## src/rtl/sbqm_multi_teller_if.sv

```systemverilog
// Photocell/status bundle for the bank-queue manager.
// Optional reject counters appear when SBQM_REJECT_CNT_EN is defined.
interface sbqm_multi_teller_if #(
  parameter int unsigned CNT_W    = 3,
  parameter int unsigned TELLER_W = 2,
  parameter int unsigned WT_W     = 8
);
  logic                entering_cell;
  logic                leaving_cell;
  logic [TELLER_W-1:0] t_count;
  logic [CNT_W-1:0]    p_count;
  logic                full_flag;
  logic                empty_flag;
  logic                enter_reject;
  logic                leave_reject;
  logic [WT_W-1:0]     waiting_time;
  logic                wt_valid;
`ifdef SBQM_REJECT_CNT_EN
  logic [7:0]          rej_enter_cnt;
  logic [7:0]          rej_leave_cnt;

  modport master (output entering_cell, leaving_cell, t_count,
                  input  p_count, full_flag, empty_flag, enter_reject, leave_reject,
                         waiting_time, wt_valid, rej_enter_cnt, rej_leave_cnt);
  modport slave  (input  entering_cell, leaving_cell, t_count,
                  output p_count, full_flag, empty_flag, enter_reject, leave_reject,
                         waiting_time, wt_valid, rej_enter_cnt, rej_leave_cnt);
`else
  modport master (output entering_cell, leaving_cell, t_count,
                  input  p_count, full_flag, empty_flag, enter_reject, leave_reject,
                         waiting_time, wt_valid);
  modport slave  (input  entering_cell, leaving_cell, t_count,
                  output p_count, full_flag, empty_flag, enter_reject, leave_reject,
                         waiting_time, wt_valid);
`endif
endinterface

```

## src/rtl/sbqm_multi_teller.sv

```systemverilog
// Bank queue manager: photocell edge counting plus expected wait via a restoring divider.
// Optional saturating reject counters are built when SBQM_REJECT_CNT_EN is defined.
module sbqm_multi_teller #(
  parameter int unsigned CNT_W     = 3,
  parameter int unsigned MAX_COUNT = 7,
  parameter int unsigned TELLER_W  = 2,
  parameter int unsigned SERVICE_T = 3,
  parameter int unsigned WT_W      = 8
) (
  input logic              clock,
  input logic              reset,
  sbqm_multi_teller_if.slave bus
);

  localparam int unsigned STEP_W  = $clog2(WT_W + 1);
  localparam int unsigned TRIAL_W = WT_W + 1;

  localparam logic [1:0] IDLE = 2'd0;
  localparam logic [1:0] ZERO = 2'd1;
  localparam logic [1:0] CALC = 2'd2;

  logic [2:0]          sync_in, sync_out;
  logic                ev_in_c, ev_out_c;
  logic [CNT_W-1:0]    p_count, p_next_c;
  logic                full_flag, empty_flag, enter_reject, leave_reject;
  logic                enter_rej_c, leave_rej_c;

  logic [1:0]          state, state_nx;
  logic [CNT_W-1:0]    snap_p, snap_p_nx;
  logic [TELLER_W-1:0] snap_t, snap_t_nx;
  logic [WT_W-1:0]     quo, quo_nx, rem, rem_nx;
  logic [STEP_W-1:0]   step, step_nx;
  logic [WT_W-1:0]     waiting_time, wt_nx;
  logic                wt_valid, wt_valid_nx;
  logic [TELLER_W-1:0] t_eff_c;
  logic [WT_W-1:0]     num_c, diff_c;
  logic [TRIAL_W-1:0]  trial_c;
  logic                q_bit_c, op_change_c;

  // Three-stage synchronisers, preset high so reset never looks like a blocked beam
  always_ff @(posedge clock) begin
    if (reset) begin
      sync_in  <= '1;
      sync_out <= '1;
    end else begin
      sync_in  <= {sync_in[1:0], bus.entering_cell};
      sync_out <= {sync_out[1:0], bus.leaving_cell};
    end
  end

  assign ev_in_c  = sync_in[2] & ~sync_in[1];
  assign ev_out_c = sync_out[2] & ~sync_out[1];

  // Simultaneous entry and exit cancel out, even at the capacity limits
  always_comb begin
    p_next_c    = p_count;
    enter_rej_c = 1'b0;
    leave_rej_c = 1'b0;
    if (ev_in_c && !ev_out_c) begin
      if (p_count == CNT_W'(MAX_COUNT)) enter_rej_c = 1'b1;
      else                              p_next_c    = p_count + CNT_W'(1);
    end else if (ev_out_c && !ev_in_c) begin
      if (p_count == '0) leave_rej_c = 1'b1;
      else               p_next_c    = p_count - CNT_W'(1);
    end
  end

  always_ff @(posedge clock) begin
    if (reset) begin
      p_count      <= '0;
      full_flag    <= 1'b0;
      empty_flag   <= 1'b1;
      enter_reject <= 1'b0;
      leave_reject <= 1'b0;
    end else begin
      p_count      <= p_next_c;
      full_flag    <= (p_next_c == CNT_W'(MAX_COUNT));
      empty_flag   <= (p_next_c == '0);
      enter_reject <= enter_rej_c;
      leave_reject <= leave_rej_c;
    end
  end

`ifdef SBQM_REJECT_CNT_EN
  logic [7:0] rej_enter_cnt, rej_leave_cnt;

  always_ff @(posedge clock) begin
    if (reset) begin
      rej_enter_cnt <= '0;
      rej_leave_cnt <= '0;
    end else begin
      if (enter_rej_c && rej_enter_cnt != 8'hFF) rej_enter_cnt <= rej_enter_cnt + 8'd1;
      if (leave_rej_c && rej_leave_cnt != 8'hFF) rej_leave_cnt <= rej_leave_cnt + 8'd1;
    end
  end

  assign bus.rej_enter_cnt = rej_enter_cnt;
  assign bus.rej_leave_cnt = rej_leave_cnt;
`endif

  assign t_eff_c     = (bus.t_count == '0) ? TELLER_W'(1) : bus.t_count;
  assign op_change_c = {p_count, t_eff_c} != {snap_p, snap_t};
  assign num_c       = WT_W'(SERVICE_T) * (WT_W'(p_count) + WT_W'(t_eff_c) - WT_W'(1));

  // One restoring step: shift the next numerator bit into the partial remainder
  assign trial_c = {rem, quo[WT_W-1]};
  assign q_bit_c = trial_c >= TRIAL_W'(snap_t);
  assign diff_c  = WT_W'(trial_c - TRIAL_W'(snap_t));

  always_ff @(posedge clock) begin
    if (reset) begin
      state        <= IDLE;
      snap_p       <= '0;
      snap_t       <= TELLER_W'(1);
      quo          <= '0;
      rem          <= '0;
      step         <= '0;
      waiting_time <= '0;
      wt_valid     <= 1'b1;
    end else begin
      state        <= state_nx;
      snap_p       <= snap_p_nx;
      snap_t       <= snap_t_nx;
      quo          <= quo_nx;
      rem          <= rem_nx;
      step         <= step_nx;
      waiting_time <= wt_nx;
      wt_valid     <= wt_valid_nx;
    end
  end

  // Any operand change, in any state, restarts from a fresh snapshot
  always_comb begin
    state_nx    = state;
    snap_p_nx   = snap_p;
    snap_t_nx   = snap_t;
    quo_nx      = quo;
    rem_nx      = rem;
    step_nx     = step;
    wt_nx       = waiting_time;
    wt_valid_nx = wt_valid;
    if (op_change_c) begin
      snap_p_nx   = p_count;
      snap_t_nx   = t_eff_c;
      quo_nx      = num_c;
      rem_nx      = '0;
      step_nx     = '0;
      wt_valid_nx = 1'b0;
      state_nx    = (p_count == '0) ? ZERO : CALC;
    end else begin
      case (state)
        ZERO: begin
          wt_nx       = '0;
          wt_valid_nx = 1'b1;
          state_nx    = IDLE;
        end
        CALC: begin
          rem_nx  = q_bit_c ? diff_c : trial_c[WT_W-1:0];
          quo_nx  = {quo[WT_W-2:0], q_bit_c};
          step_nx = step + STEP_W'(1);
          if (step == STEP_W'(WT_W - 1)) begin
            wt_nx       = {quo[WT_W-2:0], q_bit_c};
            wt_valid_nx = 1'b1;
            state_nx    = IDLE;
          end
        end
        IDLE:    ;
        default: state_nx = IDLE;
      endcase
    end
  end

  assign bus.p_count      = p_count;
  assign bus.full_flag    = full_flag;
  assign bus.empty_flag   = empty_flag;
  assign bus.enter_reject = enter_reject;
  assign bus.leave_reject = leave_reject;
  assign bus.waiting_time = waiting_time;
  assign bus.wt_valid     = wt_valid;

endmodule

```

## src/flat_wrapper.sv

```systemverilog
// flat-port wrapper written by rule: the top's interface ports become plain ports
module sbqm_multi_teller_flat 
#(
  parameter int unsigned CNT_W     = 3,
  parameter int unsigned MAX_COUNT = 7,
  parameter int unsigned TELLER_W  = 2,
  parameter int unsigned SERVICE_T = 3,
  parameter int unsigned WT_W      = 8
)
  (clock, reset, bus_entering_cell, bus_leaving_cell, bus_t_count, bus_p_count, bus_full_flag, bus_empty_flag, bus_enter_reject, bus_leave_reject, bus_waiting_time, bus_wt_valid);
  sbqm_multi_teller_if #(.CNT_W(CNT_W), .TELLER_W(TELLER_W), .WT_W(WT_W)) bus_i ();
  input logic clock;
  input logic reset;
  input wire logic [$bits(bus_i.entering_cell)-1:0] bus_entering_cell;
  input wire logic [$bits(bus_i.leaving_cell)-1:0] bus_leaving_cell;
  input wire logic [$bits(bus_i.t_count)-1:0] bus_t_count;
  output wire logic [$bits(bus_i.p_count)-1:0] bus_p_count;
  output wire logic [$bits(bus_i.full_flag)-1:0] bus_full_flag;
  output wire logic [$bits(bus_i.empty_flag)-1:0] bus_empty_flag;
  output wire logic [$bits(bus_i.enter_reject)-1:0] bus_enter_reject;
  output wire logic [$bits(bus_i.leave_reject)-1:0] bus_leave_reject;
  output wire logic [$bits(bus_i.waiting_time)-1:0] bus_waiting_time;
  output wire logic [$bits(bus_i.wt_valid)-1:0] bus_wt_valid;
  assign bus_i.entering_cell = bus_entering_cell;
  assign bus_i.leaving_cell = bus_leaving_cell;
  assign bus_i.t_count = bus_t_count;
  assign bus_p_count = bus_i.p_count;
  assign bus_full_flag = bus_i.full_flag;
  assign bus_empty_flag = bus_i.empty_flag;
  assign bus_enter_reject = bus_i.enter_reject;
  assign bus_leave_reject = bus_i.leave_reject;
  assign bus_waiting_time = bus_i.waiting_time;
  assign bus_wt_valid = bus_i.wt_valid;
  sbqm_multi_teller #(.CNT_W(CNT_W), .MAX_COUNT(MAX_COUNT), .TELLER_W(TELLER_W), .SERVICE_T(SERVICE_T), .WT_W(WT_W)) u_core (.clock(clock), .reset(reset), .bus(bus_i));
endmodule
```

## config.mk

```make
export PLATFORM = ihp-sg13g2
export DESIGN_NAME = sbqm_multi_teller_flat
export DESIGN_NICKNAME = d
export VERILOG_FILES = /design/src/rtl/sbqm_multi_teller_if.sv /design/src/rtl/sbqm_multi_teller.sv /design/src/flat_wrapper.sv
export SDC_FILE = /design/constraint.sdc
export NUM_CORES = 1
export LEC_CHECK = 0
export BUFFER_PORTS_ARGS = -buffer_cell sg13g2_buf_4
export CAP_MARGIN = 20
export CORE_MARGIN = 17
export CORE_UTILIZATION = 64
export DETAILED_ROUTE_END_ITERATION = 10
export GPL_TIMING_DRIVEN = 0
export PLACE_DENSITY = 0.87
export SYNTH_ARGS = -nofsm -noshare
export SYNTH_HDL_FRONTEND = slang
export SYNTH_SLANG_ARGS = --single-unit
```

## constraint.sdc

```tcl
create_clock -name clock -period 2.5 [get_ports clock]
set_input_delay 0.5 -clock clock [delete_from_list [all_inputs] [get_ports clock]]
set_output_delay 0.5 -clock clock [all_outputs]
set_load 0.03 [all_outputs]
```

==> impl_metrics.json, run 1 <==
{
  "arrival_ns": 1.72,
  "leakage_uw": 0.120,
  "ys_ff_latch": 49,
  "syn_to_final_growth_pct": 19.4,
  "syn_area_per_cell_um2": 16.2,
  "final_hold_viol_count": 0,
  "ios": 22,
  "place_congestion": 0.469,
  "io_buffers": 20,
  "postCtsHoldBufs": 0,
  "drtAntennaViolNets": 0,
  "power_density_mw_per_mm2": 266,
  "cts_tree": "done",
  "drv_fanout": 0,
  "grt_pass1_wl_um": 13300,
  "finalSetupTns_ns": 0,
  "critical_path_class": "input port to flop",
  "fin_nets": 389,
  "drv_slew": 0,
  "outcome": "finished, final reports clean",
  "die_h_um": 120,
  "syn-cell-area_mm2": 0.00469,
  "ir_worst_vdd_uv": 2220,
  "cts_setup_buffers": 0,
  "crit_buf_inv": 5,
  "final_util_pct": 79.3,
  "worstHoldStart": "u_core.sync_out[0]",
  "cts_resized": 0,
  "fin_ws_ns": 0.887,
  "wirelength_um": 8130,
  "clockBufferDepth": 2,
  "crit_family": "buffers and inverters",
  "crit_required_ns": 2.61,
  "cp_max_fo": 8,
  "whs_ns": 0.287,
  "synth_top_area_share_pct": 51.2,
  "clock_sinks": 49,
  "vias": 2200,
  "rr_startpoint": "u_core.bus.p_count[0]",
  "rsz0062_at_grt": "no",
  "crit_start": "bus_t_count[1]",
  "cp-start-kind": "input port",
  "tightest_slew_ns": 0.258,
  "grt-ovfl-total": 0,
  "hp-class": "flop to flop",
  "ys_seq_area_share_pct": 51.2,
  "crit_slowest_cell": "a221oi_1",
  "core-area_mm2": 0.00707,
  "critPathMaxStageDelay_ns": 0.17,
  "syn_inst": 290,
  "skew_ns": 0.00748,
  "cts-htree-levels": 3,
  "track_usage_pct": 8.32,
  "clk_latency_ns": 0.23,
  "dieArea_mm2": 0.0143,
  "synth_most_common_cell": "dfrbpq_1",
  "slew_headroom_pct": 89.7,
  "synth_top_cell_by_area": "dfrbpq_1",
  "first_global_vias": 2259,
  "detail_route.drc_violations": 0,
  "die_w_um": 120,
  "synth_ff_type": "dfrbpq_1",
  "grt_max_degree": 9,
  "dp_hpwl_um": 6280,
  "cpMostUsedCell": "buf_1",
  "drv_cap": 0,
  "rows": 22,
  "ys_warn_count": 1,
  "yosys-top-cells-area": "dfrbpq_1 51%, a21oi_1 6.4%, nand2_1 3.2%",
  "fillCellCount": 317,
  "initial_core_util_pct": 66.4,
  "viasPerCell": 5.67,
  "cp_cell_sequence": "buf_4 -> buf_1 -> and2_1 -> nand2_1 -> a221oi_1 -> buf_2 -> buf_8 -> buf_1 -> nand3_1 -> a21oi_1",
  "drtPass1Iterations": 4,
  "max_freq_mhz": 620,
  "yosysUniqueCellTypes": 31,
  "drive_above_1_share_pct": 9.54,
  "crit_path_end_kind": "flop",
  "taps": 0,
  "wl_per_cell_um": 21.0,
  "cts_root_buffer": "buf_4",
  "clk_pin_slew_ns": 0.05,
  "synthTopCellsByCount": "49 x dfrbpq_1, 33 x a21oi_1, 21 x nand2_1, 21 x nor2_1",
  "antenna_found_initial": 0,
  "drt-initial-drc-count": 145,
  "fin_crit_ns": 1.61,
  "n_antenna_cell": 0,
  "final.period_utilization_pct": 64.5,
  "setup_violations": 0,
  "post-place-ws_ns": 0.657,
  "cts_buffers": 9
}
-- logic make-up after synthesis --
family | synth area share (%)
compound gates | 14.7
flops | 51.2
buf+inv | 4.87
xor+xnor | 3.71
simple gates | 25.0
mux | 0.387
other cells | 0.155
-- final cells by class --
class                      instances  area (µm²)  area share, %
timing repair buffer              34         392           7.00
sequential                        49        2400           42.9
buffer                            19         185           3.30
inverter                           8        43.5          0.777
multi-input combinational        213        2060           36.7
clock inverter                     7        38.1          0.680
tie                               49         356           6.35
clock buffer                       9         131           2.33
-- cells in the final DEF, fill, tap and decap left out --
cell type,Yosys,routed
xnor2_1,8,8
and4_1,2,2
nand3_1,12,12
and2_1,16,16
or2_1,12,12
nor2_1,21,21
buf_8,2,2
nand4_1,3,3
a221oi_1,7,7
o21ai_1,16,16
inv_1,8,15
nand2_1,21,21
a21o_1,7,7
or4_1,1,1
buf_1,12,26
nor2_2,1,1
buf_2,4,4
xor2_1,4,4
mux2_1,1,1
nand3b_1,2,2
nor4_1,4,4
nand2b_1,15,15
and3_1,2,2
nor2b_1,11,11
tiehi,1,49
or3_1,2,2
a21oi_1,33,33
buf_4,1,30
dfrbpq_1,49,49
a22oi_1,5,5
nor3_1,7,7
-- worst paths after layout --
path / slack, ns / to / cells after the start
worst max register to register: 0.95 / u_core.bus.waiting_time[0] / 8
worst min-delay path: 0.29 / u_core.sync_out[1] / 1
worst min register to register: 0.29 / u_core.sync_out[1] / 1
worst max-delay path: 0.89 / u_core.bus.waiting_time[0] / 10
-- where the power goes --
part	internal (µW)	switching, µW
clock	141	176
sequential	1060	6.91
combinational	42.1	63.0
total	1250	246
-- worst reg2reg max path, stage by stage, from the launching register on --
cell      delay, ns
dfrbpq_1       0.26
xnor2_1        0.12
nand3_1        0.25
a221oi_1       0.18
buf_2          0.16
buf_8          0.09
buf_1          0.16
nand3_1        0.12
a21oi_1        0.09
-- registers in the layout, summed over array words and instances (netlist names), 2 cells and up --
name                     count
u_core.sync_in               3
u_core.snap_p                3
u_core.quo                   8
u_core.rem                   8
u_core.bus.p_count           3
u_core.bus.waiting_time      8
u_core.sync_out              3
u_core.snap_t                2
u_core.step                  4
u_core.state                 2
-- metrics by stage --
step,cell area (µm²),total power (µW),std cells
final,5600,1490,388
after CTS,5600,1500,388
after detailed placement,5430,1190,372
after global placement,5330,1180,358
after global routing,5600,1540,388
after floorplan,5040,1150,338
-- per-layer routing --
metal | wire, µm | GRT usage, %
Metal2 | 4260 | 20.9
Metal5 | 0 | 0
Metal3 | 3630 | 13.3
Metal4 | 242 | 0
Power figures use the tool's default switching activity.
==> run 2: changes to the inputs <==
- CORE_UTILIZATION: 64 -> 53
- PLACE_DENSITY: 0.87 -> 0.77
- clock period: 2.5 -> 1.35 ns (I/O delays scaled with it)
==> run 2 against run 1 <==
Compared with the run above: die area is 15% higher; register-to-register slack worse by 0.88 ns; critical endpoint is now u_core.quo[0]; global-route usage is 1.2 points lower; first-iteration DRC count is 33% lower; cell area is 1.8% higher; clock skew is 0.00082 ns higher; power is 86% higher; combinational power is 90% higher; critical path type is now flop to flop; worst setup slack worse by 0.81 ns; wire length is 3.6% lower; via count is 0.82% lower.
==> impl_metrics.json, run 2 (synthesis results as in run 1) <==
{
  "p_total_uw": 2780,
  "grt_pass1_wl_um": 13100,
  "critPathMaxStageDelay_ns": 0.19,
  "cts_root_buffer": "buf_4",
  "ir_worst_vdd_uv": 5420,
  "first_global_vias": 2249,
  "drive_above_1_share_pct": 13.5,
  "max_freq_mhz": 783,
  "cts-htree-levels": 3,
  "postCtsHoldBufs": 0,
  "place_congestion": 0.472,
  "track_usage_pct": 7.11,
  "rsz0062_at_grt": "no",
  "crit_slowest_cell": "dfrbpq_2",
  "initial_core_util_pct": 55.3,
  "ios": 22,
  "rows": 24,
  "layout_commonest_cell": "tiehi",
  "dieArea_mm2": 0.0164,
  "seq_area_mm2": 0.00241,
  "fillCellCount": 443,
  "top_regs": "u_core.bus.waiting_time x8, u_core.quo x8, u_core.rem x8",
  "syn_to_final_growth_pct": 21.5,
  "final.period_utilization_pct": 94.6,
  "crit_path_end_kind": "flop",
  "drtPass1Iterations": 4,
  "clock_sinks": 49,
  "final_cell_mix": "49 x tiehi, 42 x dfrbpq_1, 33 x a21oi_1, 31 x buf_4, 26 x buf_1",
  "hp-class": "input port to flop",
  "grt_max_degree": 9,
  "outcome": "finished, final reports clean",
  "setup_violations": 0,
  "vias": 2182,
  "clk_latency_ns": 0.23,
  "drv_slew": 0,
  "wl_per_cell_um": 19.9,
  "arrival_ns": 1.40,
  "wirelength_um": 7840,
  "drt-initial-drc-count": 97,
  "die_h_um": 128,
  "detail_route.drc_violations": 0,
  "cp_max_fo": 8,
  "skew_ns": 0.00830,
  "clk_pin_slew_ns": 0.05,
  "rr_worst_depth": 8,
  "leakage_uw": 0.201,
  "drv_cap": 0,
  "drtAntennaViolNets": 0,
  "clockBufferDepth": 2,
  "die_w_um": 128,
  "io_buffers": 20,
  "final_hold_viol_count": 0,
  "taps": 0,
  "cts_tree": "done",
  "drv_fanout": 0,
  "final_util_pct": 67.1,
  "n_antenna_cell": 0,
  "dp_hpwl_um": 5940,
  "fin_crit_ns": 1.28,
  "core-area_mm2": 0.00849,
  "slew_headroom_pct": 91.3,
  "cp_cell_sequence": "nor2b_2 -> buf_1 -> buf_2 -> buf_1 -> buf_2 -> nand4_1 -> a22oi_1 -> nor2_1",
  "viasPerCell": 5.54,
  "worstHoldPathCells": 2,
  "cts_buffers": 9,
  "critical_path_class": "flop to flop",
  "antenna_found_initial": 0,
  "tightest_slew_ns": 0.218,
  "fin_nets": 395,
  "crit_required_ns": 1.47,
  "multi_input_area_mm2": 0.00207,
  "grt-ovfl-total": 0,
  "power_density_mw_per_mm2": 487,
  "cp-start-kind": "flop"
}
[run 2: cell types whose count changed in the layout (fill, tap and decap cells not counted)]
cell      change
dfrbpq_1      -7
dfrbpq_2      +7
buf_2         +4
nor2b_1       -2
nor2b_2       +2
buf_4         +1
buf_8         +1
nand2b_1      -1
nand2b_2      +1
[run 2: path summary, 6_finish.rpt]
path,from,slack (ns),endpoint
worst max register to register,u_core.state[1],0.07,u_core.quo[0]
worst max-delay path,u_core.state[1],0.07,u_core.quo[0]
worst min register to register,u_core.sync_out[0],0.30,u_core.sync_out[1]
worst min-delay path,reset,0.21,u_core.snap_p[2]
[run 2: worst max-delay path: cells and delay by family, from the launching register on]
kind,cells,cell delay (ns)
simple gates,3,0.30
buf+inv,4,0.56
compound gates,1,0.11
flops,1,0.19
[run 2: stage by stage]
| step | hold slack [ns] | setup WS [ns] | TNS, ns | instance area (µm²) | std cells |
|---|---|---|---|---|---|
| 2_1_floorplan | 0.266 | 0.123 | 0 | 5040 | 338 |
| 3_3_place_gp | 0.269 | 0.0209 | 0 | 5330 | 358 |
| 3_5_place_dp | 0.272 | -0.221 | -2.36 | 5430 | 372 |
| 4_1_cts | 0.204 | 0.00254 | 0 | 5640 | 391 |
| 5_1_grt | 0.189 | 0.00696 | 0 | 5700 | 394 |
| 6_report | 0.212 | 0.0725 | 0 | 5700 | 394 |
[run 2: what timing repair did]
action                     4_1_cts  5_1_grt
gates resized for setup          5       13
pin swaps                        2        4
setup buffers                    3        3
setup endpoints to repair       17       21
cloned                           0        0
[run 2: final cells by class]
class                   instances  area share, %
plain buffers                  19           3.25
clock buffers                   9           2.29
clock inverters                 7          0.668
inverters                       8          0.764
multi-input cells             213           36.3
flip-flops and latches         49           42.3
tie cells                      49           6.24
repair buffers                 40           8.18
[run 2: layer usage]
layer | wire length (µm) | share of wire, % | global-route usage, %
Metal5 | 0 | 0 | 0
Metal4 | 156 | 2.0 | 0
Metal2 | 4080 | 52 | 17.4
Metal3 | 3600 | 46 | 11.7
[run 2: where the power goes]
| group | switching (µW) | internal, µW | total [µW] |
|---|---|---|---|
| sequential | 12.8 | 1970 | 1980 |
| combinational | 114 | 85.7 | 200 |
| clock | 333 | 262 | 595 |
| total | 460 | 2320 | 2780 |
==> run 3: changes to the inputs <==
--- a/config.mk
+++ b/config.mk
@@ -11,4 +11,5 @@
 export CORE_UTILIZATION = 53
 export DETAILED_ROUTE_END_ITERATION = 10
+export GPL_ROUTABILITY_DRIVEN = 0
 export GPL_TIMING_DRIVEN = 0
 export PLACE_DENSITY = 0.77
==> constraint.sdc (replaced) <==
create_clock -name clock -period 1.15 [get_ports clock]
set_input_delay 0.23 -clock clock [delete_from_list [all_inputs] [get_ports clock]]
set_output_delay 0.23 -clock clock [all_outputs]
set_load 0.005 [all_outputs]
==> run 3 against run 2 <==
Compared with the run above: sequential share of layout area down 3.6 points; clock power up 17%; wire length up 12%; critical path depth unchanged; maximum frequency up 3.7%; the run now ends with setup timing unresolved; combinational power up 43%; critical path type unchanged; global-route usage up 0.18 points; largest power group unchanged; worst setup slack worse by 0.15 ns; hold slack worse by 0.039 ns; count of clock-buffer cells in the layout unchanged; critical endpoint is now u_core.bus.waiting_time[1]; clock skew about the same; register-to-register slack worse by 0.15 ns.
==> impl_metrics.json, run 3 (synthesis results as in run 1) <==
{
  "outcome": "finished, violations left",
  "violations": "setup timing",
  "core-area_mm2": 0.00849,
  "initial_core_util_pct": 55.3,
  "tightest_slew_ns": 0.204,
  "fin_area_mm2": 0.00624,
  "rsz0062_at_grt": "yes",
  "drive_above_1_share_pct": 19.4,
  "n_antenna_cell": 0,
  "critPathMaxStageDelay_ns": 0.20,
  "cp_cell_sequence": "nor2b_2 -> nand3_1 -> a221oi_1 -> buf_2 -> buf_8 -> buf_1 -> nand2_1 -> a21oi_1",
  "die_h_um": 128,
  "antenna_found_initial": 0,
  "grt-busiest-layer": "Metal2",
  "r2r_slack_ns": -0.08,
  "clockBufferDepth": 2,
  "worstHoldEndpoint": "u_core.snap_p[2]",
  "clock_sinks": 49,
  "grt-ovfl-total": 0,
  "r2r_end": "u_core.bus.waiting_time[1]",
  "dieArea_mm2": 0.0164,
  "die_w_um": 128,
  "cp_max_fo": 3,
  "critical_path_class": "flop to flop",
  "cts_buffers": 9,
  "rr_startpoint": "u_core.state[1]",
  "final_hold_viol_count": 0,
  "taps": 0,
  "metal2_usage_pct": 18.3,
  "dpl-instance-area_mm2": 0.00543,
  "setup_violations": 10,
  "drt-initial-drc-count": 137,
  "leakage_uw": 0.178,
  "dp_hpwl_um": 5940,
  "worstHoldPathCells": 2,
  "hp-class": "input port to flop",
  "p_sw_share_pct": 16.6,
  "crit_slowest_cell": "dfrbpq_2",
  "final.period_utilization_pct": 107,
  "use_metal3_pct": 11.6,
  "layout_commonest_cell": "buf_1",
  "clkPwrFrac_pct": 21.0,
  "wl_metal4_um": 231,
  "top_regs": "u_core.bus.waiting_time x8, u_core.quo x8, u_core.rem x8",
  "drv_fanout": 0,
  "ios": 22,
  "metal4_usage_pct": 0,
  "p_sw_uw": 549,
  "drv_cap": 0,
  "drtAntennaViolNets": 0,
  "vias": 2377,
  "fin_crit_ns": 1.23,
  "wirelength_um": 8760,
  "slew_headroom_pct": 91.9,
  "cts_root_buffer": "buf_4",
  "p_comb_share_pct": 8.7,
  "crit_buf_inv": 3,
  "rows": 24,
  "seqPwrFrac_pct": 70.3,
  "max_freq_mhz": 811,
  "power_density_mw_per_mm2": 530,
  "grt_pass1_wl_um": 13400,
  "drtPass1Iterations": 4,
  "cts_tree": "done",
  "syn_to_final_growth_pct": 33.1,
  "drv_slew": 0,
  "track_usage_pct": 7.29,
  "skew_ns": 0.00861,
  "fin_ws_ns": -0.0823,
  "grt_max_degree": 9,
  "cp-start-kind": "flop",
  "cts-htree-levels": 3,
  "crit_family": "buffers and inverters",
  "whs_ns": 0.173,
  "wl_metal2_um": 4750,
  "viasPerCell": 5.49,
  "detail_route.drc_violations": 0,
  "arrival_ns": 1.33,
  "crit_path_end_kind": "flop",
  "clk_latency_ns": 0.23,
  "wl_metal3_um": 3780,
  "worstHoldStart": "reset",
  "p_total_uw": 3310,
  "final_cell_mix": "54 x buf_1, 49 x tiehi, 39 x dfrbpq_1, 31 x buf_4, 27 x a21oi_1",
  "ir_worst_vdd_uv": 4550,
  "wl_per_cell_um": 20.2,
  "clk_pin_slew_ns": 0.05,
  "first_global_vias": 2313,
  "rr_worst_depth": 8,
  "crit_required_ns": 1.25,
  "fin_nets": 434,
  "io_buffers": 20,
  "post-place-ws_ns": -0.381,
  "internal-power_uw": 2760
}
-- run 3: cell types whose count changed in the layout (fill, tap and decap cells not counted), moves of 3 or more --
cell / change
nor2_2: +5
a21oi_2: +6
buf_8: +3
dfrbpq_2: +3
buf_2: +5
nor2_1: -5
buf_1: +28
a21oi_1: -6
dfrbpq_1: -3
buf_16: +3
-- run 3: final cells by class --
| type | instances | area, µm² |
|---|---|---|
| flip-flops and latches | 49 | 2420 |
| fillers | 401 | 2250 |
| multi-input cells | 213 | 2150 |
| repair buffers | 82 | 907 |
| tie cells | 49 | 356 |
| plain buffers | 16 | 200 |
| clock buffers | 9 | 131 |
| inverters | 8 | 43.5 |
| clock inverters | 7 | 38.1 |
-- run 3: worst max-delay path by stage --
stage	startpoint	endpoint	slack, ns	cells past startpoint
6_report	u_core.state[1]	u_core.bus.waiting_time[1]	-0.08	8
3_3_place_gp	u_core.bus.p_count[0]	u_core.bus.waiting_time[0]	-0.18	7
2_1_floorplan	u_core.bus.p_count[1]	u_core.bus.waiting_time[0]	0.03	8
3_5_place_dp	bus_t_count[1]	u_core.bus.waiting_time[6]	-0.38	10
5_1_grt	u_core.step[0]	u_core.bus.waiting_time[1]	-0.17	8
4_1_cts	u_core.state[1]	u_core.bus.waiting_time[6]	-0.07	8
-- run 3: power by group through the flow --
stage                     logic [µW]  clock network (µW)  registers [µW]
after detailed placement         212                   0            2360
final                            287                 696            2330
after floorplan                  148                   0            2350
after global routing             313                 783            2330
after global placement           201                   0            2360
after CTS                        241                 720            2320
-- run 3: layer usage --
layer,share of wire (%),vias to the layer above
Metal3,43,54
Metal1,-,1274
Metal5,0,-
Metal2,54,1049
Metal4,2.6,0
-- run 3: metrics by stage --
step	setup TNS (ns)	utilization (%)	instances
6_report	-0.476	73.5	433
5_1_grt	-1.88	73.5	433
4_1_cts	-0.552	68.4	402
3_5_place_dp	-6.23	64.0	372
3_3_place_gp	-2.21	62.8	358
2_1_floorplan	0	-	338
-- run 3: timing repair --
item / in CTS / in global routing
resized for setup: 25 / 38
endpoints found under the setup margin: 26 / 25
hold buffers: 0 / 0
setup buffers: 17 / 33
gates cloned: 0 / 0
pin swaps: 8 / 22
